This run uses the IHP SG13G2 PDK with a modified .lib file. The gates' delay, capacitance and power values were changed, so the results differ from those of the original IHP SG13G2. The other PDK files (.lef, .gds, wire RC) are unchanged.

--- src/rtl/mult_seq_core.sv ---
// rtl/mult_seq_core.sv - sequential 16x16 unsigned shift-add multiplier core; optional MULT_EARLY_EXIT_EN build ends RUN once the multiplier is exhausted
module mult_seq_core (
    input  logic        clk,
    input  logic        reset,
    input  logic        init,
    input  logic [15:0] op_A,
    input  logic [15:0] op_B,
    output logic        done,
    output logic        busy,
    output logic [31:0] result
);

    typedef enum logic [1:0] {
        S_IDLE = 2'd0,
        S_LOAD = 2'd1,
        S_RUN  = 2'd2,
        S_DONE = 2'd3
    } state_t;

    state_t      state;
    state_t      state_next;

    logic [31:0] acc;
    logic [31:0] mcand;
    logic [15:0] mplier;
    logic [4:0]  cnt;

    logic [31:0] acc_sum;
    logic [15:0] mplier_shr;
    logic        run_last;

    // One shift-add step and the decision whether this RUN edge is the last one
    always_comb begin
        acc_sum    = mplier[0] ? (acc + mcand) : acc;
        mplier_shr = mplier >> 1;
`ifdef MULT_EARLY_EXIT_EN
        run_last   = (cnt == 5'd15) || (mplier_shr == 16'd0);
`else
        run_last   = (cnt == 5'd15);
`endif
    end

    // State register
    always_ff @(posedge clk) begin
        if (reset) begin
            state <= S_IDLE;
        end else begin
            state <= state_next;
        end
    end

    // Next-state logic; init restarts from any state, a new request always wins over completion
    always_comb begin
        state_next = state;
        case (state)
            S_IDLE: begin
                if (init) begin
                    state_next = S_LOAD;
                end
            end
            S_LOAD: begin
                state_next = init ? S_LOAD : S_RUN;
            end
            S_RUN: begin
                if (init) begin
                    state_next = S_LOAD;
                end else if (run_last) begin
                    state_next = S_DONE;
                end
            end
            S_DONE: begin
                if (init) begin
                    state_next = S_LOAD;
                end
            end
            default: begin
                state_next = S_IDLE;
            end
        endcase
    end

    // Datapath: capture operands in LOAD, iterate in RUN, publish the product on the final RUN edge
    always_ff @(posedge clk) begin
        if (reset) begin
            acc    <= 32'd0;
            mcand  <= 32'd0;
            mplier <= 16'd0;
            cnt    <= 5'd0;
            result <= 32'd0;
        end else begin
            case (state)
                S_LOAD: begin
                    mcand  <= {16'b0, op_A};
                    mplier <= op_B;
                    acc    <= 32'd0;
                    cnt    <= 5'd0;
                end
                S_RUN: begin
                    // An aborting init leaves the partial sum alone; LOAD reinitialises it next cycle
                    if (!init) begin
                        acc    <= acc_sum;
                        mcand  <= mcand << 1;
                        mplier <= mplier_shr;
                        cnt    <= cnt + 5'd1;
                        if (run_last) begin
                            result <= acc_sum;
                        end
                    end
                end
                default: begin
                end
            endcase
        end
    end

    // Status flags are pure decodes of the state, so they can never overlap
    always_comb begin
        done = (state == S_DONE);
        busy = (state == S_LOAD) || (state == S_RUN);
    end

endmodule

--- config.mk ---
export PLATFORM = ihp-sg13g2
export DESIGN_NAME = mult_seq_core
export DESIGN_NICKNAME = d
export VERILOG_FILES = /design/src/rtl/mult_seq_core.sv
export SDC_FILE = /design/constraint.sdc
export NUM_CORES = 1
export LEC_CHECK = 0
export BUFFER_PORTS_ARGS = -buffer_cell sg13g2_buf_2
export CAP_MARGIN = 25
export CORE_MARGIN = 18
export CORE_UTILIZATION = 35
export CTS_CLUSTER_DIAMETER = 120
export DETAILED_ROUTE_END_ITERATION = 6
export GPL_TIMING_DRIVEN = 1
export LIB_FILES = /design/modified/sg13g2_stdcell_typ_1p20V_25C.lib
export PLACE_DENSITY_LB_ADDON = 0.15
export SLEW_MARGIN = 5
export SYNTH_ARGS = -nofsm -noshare
export SYNTH_HDL_FRONTEND = slang
export SYNTH_SLANG_ARGS = --single-unit
--- constraint.sdc ---
create_clock -name clk -period 1.95 [get_ports clk]
set_input_delay 0.0975 -clock clk [delete_from_list [all_inputs] [get_ports clk]]
set_output_delay 0.0975 -clock clk [all_outputs]
set_load 0.02 [all_outputs]
--- ihp-sg13g2_excerpts/config.mk ---
# From ihp-sg13g2/config.mk (excerpt)
# A value set with ?= is a default, which the design's own settings replace.
export DONT_USE_CELLS += \
sg13g2_lgcp_1 \
sg13g2_sighold \
sg13g2_slgcp_1 \
sg13g2_dfrbp_2
export IO_PLACER_V ?= Metal2
export IO_PLACER_H ?= Metal3
export MIN_ROUTING_LAYER    ?= Metal2
export MAX_ROUTING_LAYER    ?= Metal5
--- ihp-sg13g2_excerpts/tech.lef ---
# From ihp-sg13g2/lef/sg13g2_tech.lef (excerpt)
LAYER Metal2
  TYPE ROUTING ;
  DIRECTION VERTICAL ;
  PITCH 0.48 ;
  WIDTH 0.20 ;
END Metal2
LAYER Metal3
  TYPE ROUTING ;
  DIRECTION HORIZONTAL ;
  PITCH 0.42 ;
  WIDTH 0.20 ;
END Metal3
LAYER Metal4
  TYPE ROUTING ;
  DIRECTION VERTICAL ;
  PITCH 0.48 ;
  WIDTH 0.20 ;
END Metal4
LAYER Metal5
  TYPE ROUTING ;
  DIRECTION HORIZONTAL ;
  PITCH 0.42 ;
  WIDTH 0.20 ;
END Metal5
# From ihp-sg13g2/lef/sg13g2_stdcell.lef (excerpt)
SITE CoreSite
  CLASS CORE ;
  SIZE 0.48 BY 3.78 ;
END CoreSite
--- ihp-sg13g2_excerpts/setRC.tcl ---
# From ihp-sg13g2/setRC.tcl (excerpt)
# Resistance in kohm and capacitance in pF, per um of wire. Final timing uses extracted values instead.
set_layer_rc -layer Metal2 -resistance 2.53519E-03 -capacitance 1.69121E-04
set_layer_rc -layer Metal3 -resistance 1.54329E-03 -capacitance 1.82832E-04
set_layer_rc -layer Metal4 -resistance 6.31424E-04 -capacitance 1.66454E-04
set_layer_rc -layer Metal5 -resistance 6.84051E-04 -capacitance 8.57431E-05
set_wire_rc -signal -resistance 2.07259E-03 -capacitance 1.73072E-04
set_wire_rc -clock -resistance 2.48603E-03 -capacitance 1.44812E-04
--- ihp-sg13g2_excerpts/modified/cells.lib ---
/* modified .lib: these are not the original PDK's values */
/* An excerpt, not the whole library; the values are the modified ones that the flow read. Cells:
   for some kinds of gate, the type with the most total area after synthesis of the first run. Some
   cells of the worst setup path after layout of the first run are included. Some of that path's
   arcs have their delay table, with only the index points near the path's slews and loads. The
   other tables are samples, cut to their first index points. Other cells, attributes and tables are
   omitted. */
/* /design/modified/sg13g2_stdcell_typ_1p20V_25C.lib (modified) */
library (sg13g2_stdcell_typ_1p20V_25C) {
  delay_model : table_lookup;
  capacitive_load_unit (1,pf);
  leakage_power_unit : "1pW";
  time_unit : "1ns";
  voltage_unit : "1V";
  input_threshold_pct_fall : 50;
  input_threshold_pct_rise : 50;
  nom_voltage : 1.2;
  output_threshold_pct_fall : 50;
  output_threshold_pct_rise : 50;
  slew_lower_threshold_pct_fall : 20;
  slew_lower_threshold_pct_rise : 20;
  slew_upper_threshold_pct_fall : 80;
  slew_upper_threshold_pct_rise : 80;
  power_lut_template (POWER_7x7ds1) {
    variable_1 : input_transition_time;
    variable_2 : total_output_net_capacitance;
  }
  lu_table_template (TIMING_DELAY_7x7ds1) {
    variable_1 : input_net_transition;
    variable_2 : total_output_net_capacitance;
  }
  power_lut_template (passive_POWER_7x1ds1) {
    variable_1 : input_transition_time;
  }
  cell (sg13g2_a21oi_1) {
    area : 9.072;
    cell_leakage_power : 249.56;
    pin (Y) {
      direction : "output";
      function : "!((A1*A2)+B1)";
      timing () {
        related_pin : "A2";
        timing_sense : negative_unate;
        timing_type : combinational;
        cell_fall (TIMING_DELAY_7x7ds1) {
          index_1 ("0.0966, 0.174, 0.3294");
          index_2 ("0.001, 0.0234, 0.039");
          values ( \
            "0.0616464, 0.149246, 0.204105", \
            "0.0777375, 0.176735, 0.233803", \
            "0.100118, 0.222068, 0.285766" \
          );
        }
      }
    }
    pin (A1) {
      direction : "input";
      capacitance : 0.00229058;
    }
    pin (A2) {
      direction : "input";
      capacitance : 0.00231761;
    }
    pin (B1) {
      direction : "input";
      capacitance : 0.0021875;
    }
  }
  cell (sg13g2_and2_1) {
    area : 9.072;
    cell_leakage_power : 232.561;
    pin (X) {
      direction : "output";
      function : "(A*B)";
      timing () {
        related_pin : "A";
        timing_sense : positive_unate;
        timing_type : combinational;
        cell_rise (TIMING_DELAY_7x7ds1) {
          index_1 ("0.0186, 0.0966, 0.174");
          index_2 ("0.001, 0.0234");
          values ( \
            "0.0430934, 0.0878033", \
            "0.0640167, 0.109359", \
            "0.0777472, 0.123627" \
          );
        }
      }
    }
    pin (A) {
      direction : "input";
      capacitance : 0.00256799;
    }
    pin (B) {
      direction : "input";
      capacitance : 0.00256148;
    }
  }
  cell (sg13g2_buf_1) {
    area : 7.2576;
    cell_leakage_power : 273.586;
    pin (X) {
      direction : "output";
      function : "A";
      internal_power () {
        related_pin : "A";
        rise_power (POWER_7x7ds1) {
          index_1 ("0.0186, 0.0966, 0.174");
          index_2 ("0.001, 0.0234");
          values ( \
            "0.00377152, 0.00404212", \
            "0.00359241, 0.00381421", \
            "0.00361749, 0.0037802" \
          );
        }
      }
    }
    pin (A) {
      direction : "input";
      capacitance : 0.00172018;
    }
  }
  cell (sg13g2_buf_2) {
    area : 9.072;
    pin (X) {
      direction : "output";
      function : "A";
      timing () {
        related_pin : "A";
        timing_sense : positive_unate;
        timing_type : combinational;
        cell_rise (TIMING_DELAY_7x7ds1) {
          index_1 ("0.0186, 0.0966, 0.174");
          index_2 ("0.001, 0.0468");
          values ( \
            "0.044294, 0.0996996", \
            "0.0738716, 0.130131", \
            "0.0930091, 0.150439" \
          );
        }
      }
    }
    pin (A) {
      direction : "input";
      capacitance : 0.00199064;
    }
  }
  cell (sg13g2_dfrbpq_1) {
    area : 48.9888;
    cell_leakage_power : 653.46;
    pin (Q) {
      direction : "output";
      function : "IQ";
    }
    pin (CLK) {
      direction : "input";
      capacitance : 0.00199417;
      internal_power () {
        rise_power (passive_POWER_7x1ds1) {
          index_1 ("0.0186, 0.0966");
          values ( \
            "0.0114887, 0.0110869" \
          );
        }
      }
    }
    pin (D) {
      direction : "input";
      capacitance : 0.00102213;
    }
    pin (RESET_B) {
      direction : "input";
      capacitance : 0.0036624;
    }
    ff (IQ,IQN) {
      clear : "RESET_B'";
      clocked_on : "CLK";
      next_state : "D";
    }
  }
  cell (sg13g2_dfrbpq_2) {
    area : 50.8032;
    pin (Q) {
      direction : "output";
      function : "IQ";
      timing () {
        related_pin : "CLK";
        timing_sense : non_unate;
        timing_type : rising_edge;
        cell_fall (TIMING_DELAY_7x7ds1) {
          index_1 ("0.0186, 0.0966");
          index_2 ("0.001, 0.0468");
          values ( \
            "0.203491, 0.279586", \
            "0.249335, 0.325342" \
          );
        }
      }
    }
    pin (CLK) {
      direction : "input";
      capacitance : 0.00200092;
    }
    pin (D) {
      direction : "input";
      capacitance : 0.00102476;
    }
    pin (RESET_B) {
      direction : "input";
      capacitance : 0.00369412;
    }
    ff (IQ,IQN) {
      clear : "RESET_B'";
      clocked_on : "CLK";
      next_state : "D";
    }
  }
  cell (sg13g2_inv_1) {
    area : 5.4432;
    cell_leakage_power : 81.9042;
    pin (Y) {
      direction : "output";
      function : "!(A)";
      timing () {
        related_pin : "A";
        timing_sense : negative_unate;
        timing_type : combinational;
        cell_rise (TIMING_DELAY_7x7ds1) {
          index_1 ("0.0186, 0.0966, 0.174");
          index_2 ("0.001, 0.0234");
          values ( \
            "0.0191252, 0.0789541", \
            "0.0370451, 0.118462", \
            "0.0459971, 0.149758" \
          );
        }
      }
    }
    pin (A) {
      direction : "input";
      capacitance : 0.00266673;
    }
  }
  cell (sg13g2_mux2_1) {
    area : 18.144;
    cell_leakage_power : 519.775;
    pin (X) {
      direction : "output";
      function : "(!S*A0)+(S*A1)";
      timing () {
        related_pin : "A0";
        timing_sense : positive_unate;
        timing_type : combinational;
        cell_rise (TIMING_DELAY_7x7ds1) {
          index_1 ("0.0186, 0.0966");
          index_2 ("0.001, 0.0234");
          values ( \
            "0.0521009, 0.0986729", \
            "0.0755211, 0.122313" \
          );
        }
      }
    }
    pin (A0) {
      direction : "input";
      capacitance : 0.0020298;
    }
    pin (A1) {
      direction : "input";
      capacitance : 0.00210577;
    }
    pin (S) {
      direction : "input";
      capacitance : 0.00368673;
    }
  }
  cell (sg13g2_nand2_1) {
    area : 7.2576;
    cell_leakage_power : 123.493;
    pin (Y) {
      direction : "output";
      function : "!(A*B)";
      timing () {
        related_pin : "B";
        timing_sense : negative_unate;
        timing_type : combinational;
        cell_fall (TIMING_DELAY_7x7ds1) {
          index_1 ("0.0186, 0.0966, 0.174");
          index_2 ("0.001, 0.0234, 0.039");
          values ( \
            "0.0301524, 0.110231, 0.164999", \
            "0.0513372, 0.141952, 0.197394", \
            "0.0636152, 0.168869, 0.227042" \
          );
        }
      }
    }
    pin (A) {
      direction : "input";
      capacitance : 0.00297251;
    }
    pin (B) {
      direction : "input";
      capacitance : 0.00306746;
    }
  }
  cell (sg13g2_nor2_1) {
    area : 7.2576;
    cell_leakage_power : 150.092;
    pin (Y) {
      direction : "output";
      function : "!(A+B)";
      timing () {
        related_pin : "B";
        timing_sense : negative_unate;
        timing_type : combinational;
        cell_fall (TIMING_DELAY_7x7ds1) {
          index_1 ("0.0186, 0.0966");
          index_2 ("0.001, 0.0234, 0.039");
          values ( \
            "0.0149183, 0.0501436, 0.0735835", \
            "0.0293736, 0.0814511, 0.10689" \
          );
        }
      }
      internal_power () {
        related_pin : "B";
        rise_power (POWER_7x7ds1) {
          index_1 ("0.0186, 0.0966");
          index_2 ("0.001, 0.0234, 0.039");
          values ( \
            "0.00167468, 0.00198792, 0.0019898", \
            "0.00161214, 0.00179802, 0.00182465" \
          );
        }
      }
    }
    pin (A) {
      direction : "input";
      capacitance : 0.00270621;
    }
    pin (B) {
      direction : "input";
      capacitance : 0.00259796;
    }
  }
  cell (sg13g2_o21ai_1) {
    area : 9.072;
    cell_leakage_power : 259.612;
    pin (Y) {
      direction : "output";
      function : "!((A1+A2)*B1)";
      timing () {
        related_pin : "A1";
        timing_sense : negative_unate;
        timing_type : combinational;
        cell_rise (TIMING_DELAY_7x7ds1) {
          index_1 ("0.0186, 0.0966, 0.174");
          index_2 ("0.001, 0.0234");
          values ( \
            "0.0701836, 0.234808", \
            "0.100116, 0.268834", \
            "0.119578, 0.297953" \
          );
        }
      }
    }
    pin (A1) {
      direction : "input";
      capacitance : 0.0032704;
    }
    pin (A2) {
      direction : "input";
      capacitance : 0.00324038;
    }
    pin (B1) {
      direction : "input";
      capacitance : 0.00311334;
    }
  }
  cell (sg13g2_or2_1) {
    area : 9.072;
    cell_leakage_power : 291.833;
    pin (X) {
      direction : "output";
      function : "(A+B)";
      timing () {
        related_pin : "A";
        timing_sense : positive_unate;
        timing_type : combinational;
        cell_fall (TIMING_DELAY_7x7ds1) {
          index_1 ("0.0186, 0.0966, 0.174");
          index_2 ("0.001, 0.0234");
          values ( \
            "0.0584188, 0.0991469", \
            "0.0769154, 0.118162", \
            "0.0898348, 0.132141" \
          );
        }
      }
    }
    pin (A) {
      direction : "input";
      capacitance : 0.00185156;
    }
    pin (B) {
      direction : "input";
      capacitance : 0.00172284;
    }
  }
  cell (sg13g2_tiehi) {
    area : 7.2576;
    cell_leakage_power : 139.939;
    pin (L_HI) {
      direction : "output";
      function : "1";
    }
  }
  cell (sg13g2_xnor2_1) {
    area : 14.5152;
    cell_leakage_power : 407.063;
    pin (Y) {
      direction : "output";
      function : "!(A^B)";
      timing () {
        related_pin : "A";
        timing_sense : non_unate;
        timing_type : combinational;
        cell_rise (TIMING_DELAY_7x7ds1) {
          index_1 ("0.0186, 0.0966");
          index_2 ("0.001, 0.0234");
          values ( \
            "0.0609236, 0.208785", \
            "0.0917703, 0.244813" \
          );
        }
      }
    }
    pin (A) {
      direction : "input";
      capacitance : 0.00416012;
    }
    pin (B) {
      direction : "input";
      capacitance : 0.00376535;
    }
  }
}
(results with the modified .lib)
* Use of the excerpt's cells after synthesis of the first run *
instances and area
  cell type                      number  area (um^2)
  dfrbpq_1                       119     5829.7
  nor2_1                         140     1016.1
  buf_1                          118     856.4
  a21oi_1                        81      734.8
  nand2_1                        92      667.7
  o21ai_1                        72      653.2
  mux2_1                         35      635.0
  xnor2_1                        33      479.0
  and2_1                         46      417.3
  inv_1                          22      119.8
  buf_2                          7       63.5
  or2_1                          7       63.5
  tiehi                          1       7.3
  types not in the excerpt (22)  248     2701.2
  all cells                      1021    14244.4

* Worst setup path after layout of the first run, arc by arc *
With extracted wires. A load is pins plus wire; the timer also models wire resistance, so a delay can differ from the table's value at that load.

launch
  path type = register -> register
  launch clock arrival = 0.2482 ns

arc by arc
  cell type  timing arc  edge in and out  input wire delay (ns)  slew at the input (ns)  output load (pF)  cell delay (ns)  output arrival (ns)
  dfrbpq_2   CLK to Q    rise to fall     0.0000                 0.0163                  0.0257            0.2430           0.4912
  or2_1      A to X      fall to fall     0.0002                 0.0631                  0.0032            0.0729           0.5644
  a221oi_1   B2 to Y     fall to rise     0.0000                 0.0180                  0.0081            0.1449           0.7093
  o21ai_1    A2 to Y     rise to fall     0.0001                 0.1400                  0.0060            0.1000           0.8093
  a221oi_1   B2 to Y     fall to rise     0.0000                 0.0610                  0.0065            0.1466           0.9560
  buf_2      A to X      rise to rise     0.0001                 0.1258                  0.0196            0.1040           1.0601
  o21ai_1    A2 to Y     rise to fall     0.0002                 0.0417                  0.0097            0.0882           1.1484
  o21ai_1    A1 to Y     fall to rise     0.0001                 0.0812                  0.0073            0.1415           1.2900
  buf_1      A to X      rise to rise     0.0001                 0.1132                  0.0092            0.0883           1.3784
  nor2_1     B to Y      rise to fall     0.0001                 0.0384                  0.0033            0.0226           1.4011
  a21oi_1    B1 to Y     fall to rise     0.0000                 0.0195                  0.0078            0.0726           1.4737
  xnor2_1    A to Y      rise to rise     0.0001                 0.0756                  0.0113            0.1532           1.6270
  nand2_1    B to Y      rise to fall     0.0001                 0.1363                  0.0047            0.0737           1.7008
  xnor2_1    A to Y      fall to rise     0.0000                 0.0482                  0.0135            0.1561           1.8570
  a21oi_1    A2 to Y     rise to fall     0.0004                 0.1592                  0.0016            0.0773           1.9346

end of the path
  data arrival time = 1.9346 ns
  required time = 2.0556 ns
  slack = 0.1210 ns

(results with the modified .lib)
==> qor.txt, run 1 <==
Status = finished with violations
Failing checks = max-fanout violations
End of the worst register-to-register path = result[10]$_SDFFE_PP0P_
CP Capture Type = flop
Core Box Area = 40300 sq um
Worst Hold End = mplier[9]$_SDFFE_PP0P_
First drt pass iteration count = 4
Clock Sinks = 119
Yosys reg bits = 119
Area of the multi-input gates = 7290 sq um
Dominant cells by area after synthesis = dfrbpq_1 (41%), nor2_1 (7.1%), buf_1 (6.0%)
Die footprint = 56500 sq um
Routability congestion estimate = 0.497
WL/cell = 22.8 microns
Pins over their fanout limit = 1
Slew @ Worst Pin = 0.317 ns
CP Data Arrival Time = 1.93 ns
Origin of the worst min-delay path = op_B[9]
Via/cell ratio = 5.56
Depth of the worst register-to-register path = 14
Die height = 238 microns
Crit path max fanout = 7
Clk buf depth = 3
Final setup margin = 0.121 ns
Nets = 1293
IO Pins = 69
Tcrit/Tclk final = 93.8%
Required @ worst endpoint = 2.06 ns
GRT Residual Overflow = 0
CTS tree = built
WL final = 28.9 mm
Cts bufs inserted = 49
Fmax = 0.547 GHz
Pre-CTS setup slack = 0.0213 ns
Post-Syn Instances = 1021
Clock Skews = 0.00815 ns
Worst skew pair latency = 0.25 ns
Post-DP HPWL = 22.3 mm
Min cycle time layout = 1.83 ns
Die width = 238 microns
Leakage = 3.54 uW
Initial antenna violation count = 0
Most used DFF post-synth = dfrbpq_1
Well Taps = 0
Initial Utilization = 35.4%
Avg Cell Area, Syn = 14.0 sq um
Num rows = 53
Max-Cap Viols = 0
R2r setup slk = 0.12 ns
Yosys cell types = 35
Via count of the first global-routing pass = 7377
Reg2Reg Launch Point = mcand[1]$_SDFFE_PP0P_
Netlist Area Pre-Place = 14200 sq um
TNS Setup = 0 ns
1st-iter DRT viols = 284
Area growth syn-to-layout = 21.5%
Power Total = 6290 uW
Post-synth top area share = 40.9%
Worst hold path depth = 4
Yosys warning total = 1
Sequential fraction of the synthesis area = 40.9%
First-pass GRT wire length = 46.6 mm
Fraction of layout cells with a size suffix above 1 = 11.7%
H-tree levels = 5
Final Slew Violations = 0
Clock Tree Root = buf_8
Slew Limit Headroom = 87.3%
Fillers = 2544
Count of final hold-check violations = 0
PD cells = 363 nW/um^2
Antenna cells = 0
Startpoint types = flop
Total number of vias = 7028
Clk slew on worst S/H paths = 0.02 ns
Post-route ant nets = 0
Peak VDD IR = 10900 uV
Hold Crit Class = input pin to flop
PortBufs = 68
Setup-failing EPs final = 0
Crit path kind = flop to flop
Largest net degree at the start of global routing = 17
Sequential cell area = 5840 sq um
Remaining DRCs = 0
Final core utilization = 43.0%
Biggest area consumer among synthesized cells = dfrbpq_1
Hold Slack = 0.0552 ns
Gr usage total = 6.87%
## worst max-delay path by stage
stage,from,endpoint,cells past startpoint
CTS,mcand[0]$_SDFFE_PP0P_,result[25]$_SDFFE_PP0P_,15
detailed placement,mcand[0]$_SDFFE_PP0P_,result[25]$_SDFFE_PP0P_,15
finish,mcand[1]$_SDFFE_PP0P_,result[10]$_SDFFE_PP0P_,14
global route,mcand[12]$_SDFFE_PP0P_,result[31]$_SDFFE_PP0P_,13
global placement,mcand[0]$_SDFFE_PP0P_,result[25]$_SDFFE_PP0P_,15
floorplan,mcand[8]$_SDFFE_PP0P_,result[25]$_SDFFE_PP0P_,16
## logic make-up (layout without fill, tap and decap cells)
group           after synthesis  count (layout)  synth area share, %
compound gates              187             187                 12.8
xor+xnor                     63              63                 6.42
buf+inv                     151             277                 7.83
flops                       119             119                 40.9
mux                          35              35                 4.46
other cells                   1             119               0.0510
simple gates                465             465                 27.6
## Yosys cell counts, types with 6 or more instances
library cell  instances
a21o_1               11
a21oi_1              81
a221oi_1              9
a22oi_1              12
and2_1               46
buf_1               118
buf_2                 7
dfrbpq_1            119
inv_1                22
mux2_1               35
nand2_1              92
nand2b_1             16
nand3_1              64
nand3b_1              6
nand4_1              11
nor2_1              140
nor2b_1              13
nor3_1               47
nor4_1               10
o21ai_1              72
or2_1                 7
xnor2_1              33
xor2_1               30
## registers in the layout (all words and copies together), names as in the netlist
signal and count:
acc 32, cnt 5, mcand 32, mplier 16, result 32, state 2
## layout by cell type, fill, tap and decap left out, types with 4 or more instances in the layout
| cell | count |
|---|---|
| buf_1 | 114 |
| buf_2 | 88 |
| xnor2_1 | 33 |
| and3_1 | 4 |
| dfrbpq_1 | 114 |
| a21o_1 | 11 |
| o21ai_1 | 72 |
| nor2_1 | 140 |
| a22oi_1 | 12 |
| or2_1 | 7 |
| nor4_1 | 10 |
| mux2_1 | 35 |
| nand3b_1 | 6 |
| buf_16 | 16 |
| a21oi_1 | 81 |
| nand2_1 | 92 |
| nand4_1 | 11 |
| nand3_1 | 64 |
| xor2_1 | 30 |
| nand2b_1 | 16 |
| and2_1 | 46 |
| nor3_1 | 47 |
| tiehi | 119 |
| buf_8 | 33 |
| dlygate4sd3_1 | 4 |
| inv_1 | 22 |
| nor2b_1 | 13 |
| a221oi_1 | 9 |
| dfrbpq_2 | 5 |
## area by class of cell
type / instances / share of cell area, %
tie cells: 119 / 4.99
multi-input cells: 750 / 42.1
repair buffers: 197 / 9.30
inverters: 22 / 0.692
clock buffers: 58 / 9.16
flip-flops and latches: 119 / 33.7
## routing by layer
layer	vias up	routed length, microns	track usage (%)
Metal1	3853	-	-
Metal4	0	197	0
Metal3	49	12700	11.3
Metal2	3126	16000	16.8
Metal5	-	0	0
## worst max-delay path, stage by stage, from the launching register on
cell      delay (ns)
dfrbpq_2        0.24
or2_1           0.07
a221oi_1        0.14
o21ai_1         0.10
a221oi_1        0.15
buf_2           0.10
o21ai_1         0.09
o21ai_1         0.14
buf_1           0.09
nor2_1          0.02
a21oi_1         0.07
xnor2_1         0.15
nand2_1         0.07
xnor2_1         0.16
a21oi_1         0.08
## power breakdown
part / switching (uW) / total (uW) / internal [uW]
sequential: 26.9 / 3550 / 3520
clock: 805 / 2460 / 1650
combinational: 189 / 280 / 90.9
total: 1020 / 6290 / 5260
## per-stage QoR
stage / instances / area, sq um
after CTS: 1252 / 17200
after detailed placement: 1190 / 15500
after global placement: 1190 / 15500
final: 1265 / 17300
after floorplan: 1139 / 15100
after global routing: 1265 / 17300
## timing repair
action / in CTS / in global routing
setup buffers: 0 / 13
hold buffers: 4 / 0
hold endpoints to repair: 6 / 0
pin swaps: 1 / 15
setup endpoints to repair: 1 / 30
gates resized for setup: 0 / 9
Power figures use the tool's default switching activity.
==> run 2: changes to the inputs <==
==> constraint.sdc (replaced) <==
create_clock -name clk -period 1.95 [get_ports clk]
set_input_delay 0.2925 -clock clk [delete_from_list [all_inputs] [get_ports clk]]
set_output_delay 0.2925 -clock clk [all_outputs]
set_load 0.02 [all_outputs]
(results with the modified .lib)
==> qor.txt, run 2 (same netlist as run 1, synthesis figures left out) <==
Status = finished with violations
Failing checks = max-fanout violations
Biggest regs = acc: 32 flops, mcand: 32 flops, result: 32 flops
Count of final hold-check violations = 0 (unchanged)
H-tree levels = 5 (unchanged)
PD cells = 363 nW/um^2 (-0.10%)
GRT Residual Overflow = 0 (unchanged)
CP dominant cell by count = buf_2
Pins over their fanout limit = 1 (unchanged)
RSZ-0062 raised after global routing = true
Fmax = 0.550 GHz (+0.65%)
Crit path max fanout = 7 (unchanged)
Clock Sinks = 119 (unchanged)
Largest net degree at the start of global routing = 17 (unchanged)
Die height = 238 microns (unchanged)
Core Box Area = 40300 sq um (unchanged)
Cts bufs inserted = 49 (unchanged)
Routability congestion estimate = 0.493 (-0.79%)
Final setup margin = 0.133 ns (+0.0118 ns)
Slowest cell on the critical path = dfrbpq_2
1st-iter DRT viols = 269 (-5.3%)
Switching power = 1030 uW (+0.67%)
Antenna cells = 0 (unchanged)
Max-Cap Viols = 0 (unchanged)
Fillers = 2563 (+0.75%)
Required @ worst endpoint = 2.05 ns (about the same)
Final Slew Violations = 0 (unchanged)
Leakage = 3.53 uW (-0.32%)
Switching share of power = 16.3% (+0.094 points)
Area growth syn-to-layout = 21.8%
IO Pins = 69 (unchanged)
Reg2Reg Launch Point = acc[8]$_SDFFE_PP0P_
Initial antenna violation count = 0 (unchanged)
Num rows = 53 (unchanged)
Crit path from = acc[8]$_SDFFE_PP0P_
Crit path largest cell delay = 0.23 ns (about the same)
Tcrit/Tclk final = 93.2% (-0.61 points)
First drt pass iteration count = 4 (unchanged)
CP cell instances = buf_2, and2_1, a221oi_1, nor2b_2, o21ai_1, buf_2, a221oi_1, buf_2, nand3_1, a21o_2, o21ai_1, buf_2, nand3_1, nand3_1, buf_1, mux2_1, a21oi_1
Peak VDD IR = 10100 uV (-7.4%)
Well Taps = 0 (unchanged)
Post-route ant nets = 0 (unchanged)
Pre-CTS setup slack = 0.0167 ns (-0.00460 ns)
Clock Tree Root = buf_8
WL/cell = 23.1 microns (+1.1%)
Startpoint types = flop
Fraction of layout cells with a size suffix above 1 = 12.3% (+0.57 points)
Post-DP HPWL = 22.4 mm (+0.37%)
Gr usage total = 6.88% (+0.013 points)
First-pass GRT wire length = 46.6 mm (about the same)
Remaining DRCs = 0 (unchanged)
Min cycle time layout = 1.82 ns (-0.0118 ns)
Origin of the worst min-delay path = init
Total number of vias = 7164 (+1.9%)
Hold Crit Class = input pin to flop
Clk slew on worst S/H paths = 0.02 ns (about the same)
CP Data Arrival Time = 1.92 ns (about the same)
WL final = 29.3 mm (+1.6%)
Via/cell ratio = 5.64 (+1.5%)
Slew Limit Headroom = 87.1% (-0.23 points)
Worst skew pair latency = 0.25 ns (about the same)
Die footprint = 56500 sq um (unchanged)
Clock Power Share = 39.1% (about the same)
PortBufs = 68 (unchanged)
Via count of the first global-routing pass = 7329 (-0.65%)
Die width = 238 microns (unchanged)
Commonest cells after routing, fill and taps aside = nor2_1 (140), buf_1 (121), tiehi (119)
Final std cells w/o fill = 1271 (+0.47%)
Comb power frac = 4.5% (about the same)
Internal Pwr Total = 5260 uW (about the same)
Hold Buf Count CTS = 0 (-4)
Nets = 1299 (+0.46%)
Crit path kind = flop to flop
Most common cell after layout, fill and taps aside = nor2_1
# placed instances = 1190 (unchanged)
CP Capture Type = flop
Initial Utilization = 35.4% (unchanged)
CTS tree = built
Reg power frac = 56.4% (about the same)
Clock Skews = 0.00498 ns (-0.00317 ns)
Slew @ Worst Pin = 0.323 ns (+0.00570 ns)
Setup-failing EPs final = 0 (unchanged)
Clk buf depth = 3 (unchanged)
run 2: path summary, 6_finish.rpt:
kind,endpoint,slack [ns],cells after the start
hold reg to reg,mplier[4]$_SDFFE_PP0P_,0.31,2
hold / removal,state[1]$_SDFFE_PP0P_,0.18,2
setup / recovery,acc[25]$_SDFFE_PP0P_,0.13,17
setup reg to reg,acc[25]$_SDFFE_PP0P_,0.13,17
run 2: critical path, delay by kind of cell (launching register included):
kind | cells | cell delay, ns
buffers and inverters | 5 | 0.40
AO/OA/AOI/OAI | 6 | 0.61
AND/OR/NAND/NOR | 5 | 0.33
flip-flops | 1 | 0.23
multiplexers | 1 | 0.10
run 2: repair_timing:
action | 4_1_cts | 5_1_grt
endpoints found under the setup margin | 0 | 34
setup buffers | 0 | 23
resized for setup | 0 | 16
run 2: metal layers:
metal / global-route usage (%) / routed length, microns / share of wire (%) / vias to the layer above
Metal5: 0 / 0 / 0 / -
Metal3: 11.2 / 13000 / 44 / 101
Metal2: 17.0 / 15800 / 54 / 3199
Metal4: 0 / 573 / 2.0 / 0
Metal1: - / - / - / 3864
run 2: metrics by stage:
stage | instance area (sq um) | total power [uW] | TNS, ns | utilization (%) | hold WS, ns
finish | 17300 | 6290 | 0 | 43.0 | 0.179
floorplan | 15100 | 3740 | 0 | - | 0.291
CTS | 17100 | 6340 | 0 | 42.5 | 0.157
global placement | 15500 | 3840 | 0 | 38.6 | 0.303
global route | 17300 | 6520 | -0.176 | 43.0 | 0.161
detailed placement | 15500 | 3840 | 0 | 38.6 | 0.305
run 2: final cells by class:
class                   count  area (sq um)  area share [%]
tie cells                 119           864            4.98
repair buffers            203          1620            9.35
flip-flops and latches    119          5840            33.7
clock buffers              58          1590            9.14
multi-input cells         750          7310            42.1
inverters                  22           120           0.690
run 2: power groups by stage:
| stage | logic [uW] | clock network, uW | registers, uW |
|---|---|---|---|
| after CTS | 280 | 2510 | 3550 |
| final | 283 | 2460 | 3550 |
| after floorplan | 198 | 0 | 3540 |
| after global placement | 280 | 0 | 3560 |
| after global routing | 330 | 2640 | 3550 |
| after detailed placement | 278 | 0 | 3570 |
==> run 3: changes to the inputs <==
==> constraint.sdc (replaced) <==
create_clock -name clk -period 1.95 [get_ports clk]
set_input_delay 0.39 -clock clk [delete_from_list [all_inputs] [get_ports clk]]
set_output_delay 0.39 -clock clk [all_outputs]
set_load 0.02 [all_outputs]
(results with the modified .lib)
==> qor.txt, run 3 (same netlist as run 1, synthesis figures left out) <==
Slew @ Worst Pin = 0.250 ns (-0.0733 ns)
Gr usage total = 6.85% (-0.035 points)
PD cells = 366 nW/um^2 (+0.82%)
Area growth syn-to-layout = 20.9%
Pins over their fanout limit = 1 (unchanged)
Nets = 1284 (-1.2%)
Cts bufs inserted = 49 (unchanged)
First drt pass iteration count = 4 (unchanged)
WL/cell = 23.2 microns (+0.50%)
Cell area after layout = 17200 sq um (-0.73%)
Biggest regs = acc: 32 flops, mcand: 32 flops, result: 32 flops
Via/cell ratio = 5.58 (-1.1%)
CP Data Arrival Time = 1.93 ns (about the same)
Clock Tree Root = buf_8
Well Taps = 0 (unchanged)
# placed instances = 1187 (-0.25%)
Antenna cells = 0 (unchanged)
Worst skew pair latency = 0.25 ns (about the same)
H-tree levels = 5 (unchanged)
Die width = 238 microns (unchanged)
Initial antenna violation count = 0 (unchanged)
Largest net degree at the start of global routing = 17 (unchanged)
WL final = 29.1 mm (-0.69%)
Slowest cell on the critical path = dfrbpq_1
Startpoint types = flop
1st-iter DRT viols = 298 (+11%)
Setup-failing EPs final = 0 (unchanged)
Leakage = 3.56 uW (+0.87%)
Hold Buf Count CTS = 0 (unchanged)
Post-DP HPWL = 22.4 mm (-0.11%)
Min cycle time layout = 1.81 ns (-0.00608 ns)
Slew Limit Headroom = 90.0% (+2.9 points)
Most common cell after layout, fill and taps aside = nor2_1
Max-Cap Viols = 0 (unchanged)
Via count of the first global-routing pass = 7104 (-3.1%)
Required @ worst endpoint = 2.07 ns (+0.02 ns)
Commonest cells after routing, fill and taps aside = nor2_1 (140), tiehi (119), dfrbpq_1 (113), buf_1 (113), nand2_1 (92)
Tcrit/Tclk final = 92.9% (-0.31 points)
Crit path largest cell delay = 0.29 ns (+0.06 ns)
Core Box Area = 40300 sq um (unchanged)
Final core utilization = 42.7% (-0.32 points)
First-pass GRT wire length = 46.2 mm (-0.79%)
Die footprint = 56500 sq um (unchanged)
CP dominant cell by count = o21ai_1
Post-DP Area = 15500 sq um (-0.18%)
Fmax = 0.552 GHz (+0.34%)
Clk slew on worst S/H paths = 0.02 ns (about the same)
Peak VDD IR = 9140 uV (-9.3%)
Remaining DRCs = 0 (unchanged)
Count of final hold-check violations = 0 (unchanged)
PortBufs = 68 (unchanged)
Final Slew Violations = 0 (unchanged)
GRT Residual Overflow = 0 (unchanged)
Total number of vias = 7005 (-2.2%)
IO Pins = 69 (unchanged)
Clock Skews = 0.00388 ns (-0.00110 ns)
Num rows = 53 (unchanged)
Clk buf depth = 3 (unchanged)
Fraction of layout cells with a size suffix above 1 = 11.5% (-0.73 points)
Status = finished with violations
Initial Utilization = 35.4% (unchanged)
Hold Crit Class = input pin to flop
CTS tree = built
Die height = 238 microns (unchanged)
Crit path kind = flop to flop
Failing checks = max-fanout violations
CP Capture Type = flop
Final std cells w/o fill = 1256 (-1.2%)
Clock Sinks = 119 (unchanged)
Fillers = 2556 (-0.27%)
CP cell instances = xor2_1, buf_1, nand4_1, or2_1, o21ai_1, o21ai_1, o21ai_1, xnor2_1, nor2b_1, xnor2_1, o21ai_1, and2_1
Routability congestion estimate = 0.495 (+0.53%)
Crit path max fanout = 4 (-3)
Post-route ant nets = 0 (unchanged)
-- run 3: cell type report --
type	instances	area (sq um)	share of cell area (%)
clock buffer	58	1590	9.21
inverter	22	120	0.696
multi-input combinational	750	7290	42.4
sequential	119	5840	33.9
tie	119	864	5.02
timing repair buffer	188	1520	8.80
-- run 3: path summary, 6_finish.rpt --
kind / from / endpoint / slack [ns] / depth (start not counted)
setup / recovery: mcand[10]$_SDFFE_PP0P_ / acc[16]$_SDFFE_PP0P_ / 0.14 / 12
hold / removal: init / state[1]$_SDFFE_PP0P_ / 0.27 / 2
setup reg to reg: mcand[10]$_SDFFE_PP0P_ / acc[16]$_SDFFE_PP0P_ / 0.14 / 12
hold reg to reg: mplier[9]$_SDFFE_PP0P_ / mplier[9]$_SDFFE_PP0P_ / 0.31 / 2
-- run 3: timing repair --
action	4_1_cts	5_1_grt
setup endpoints to repair	1	33
gates resized for setup	0	12
pin swaps	1	17
setup buffers	0	11
-- run 3: metal layers --
metal   wire length (microns)  global-route usage, %
Metal4                    774                 0.0761
Metal3                  12700                   10.9
Metal2                  15700                   17.1
Metal5                      0                      0
-- run 3: where the power goes --
part | internal [uW] | switching (uW) | total [uW]
logic | 89.0 | 190 | 280
registers | 3520 | 27.2 | 3550
clock network | 1650 | 816 | 2470
total | 5260 | 1030 | 6300
-- run 3: per-stage QoR --
stage / hold slack [ns] / setup WS [ns] / power [uW] / TNS [ns]
floorplan: 0.291 / 0.224 / 3740 / 0
global placement: 0.301 / 0.00817 / 3840 / 0
detailed placement: 0.301 / 0.00917 / 3840 / 0
CTS: 0.244 / 0.00326 / 6340 / 0
global route: 0.243 / -0.00708 / 6530 / -0.00708
finish: 0.266 / 0.139 / 6300 / 0
-- run 3: critical path, delay by kind of cell, from the launching register on --
family | cells | cell delay (ns)
buf+inv | 1 | 0.09
flops | 1 | 0.29
compound gates | 4 | 0.59
xor+xnor | 3 | 0.42
simple gates | 4 | 0.29
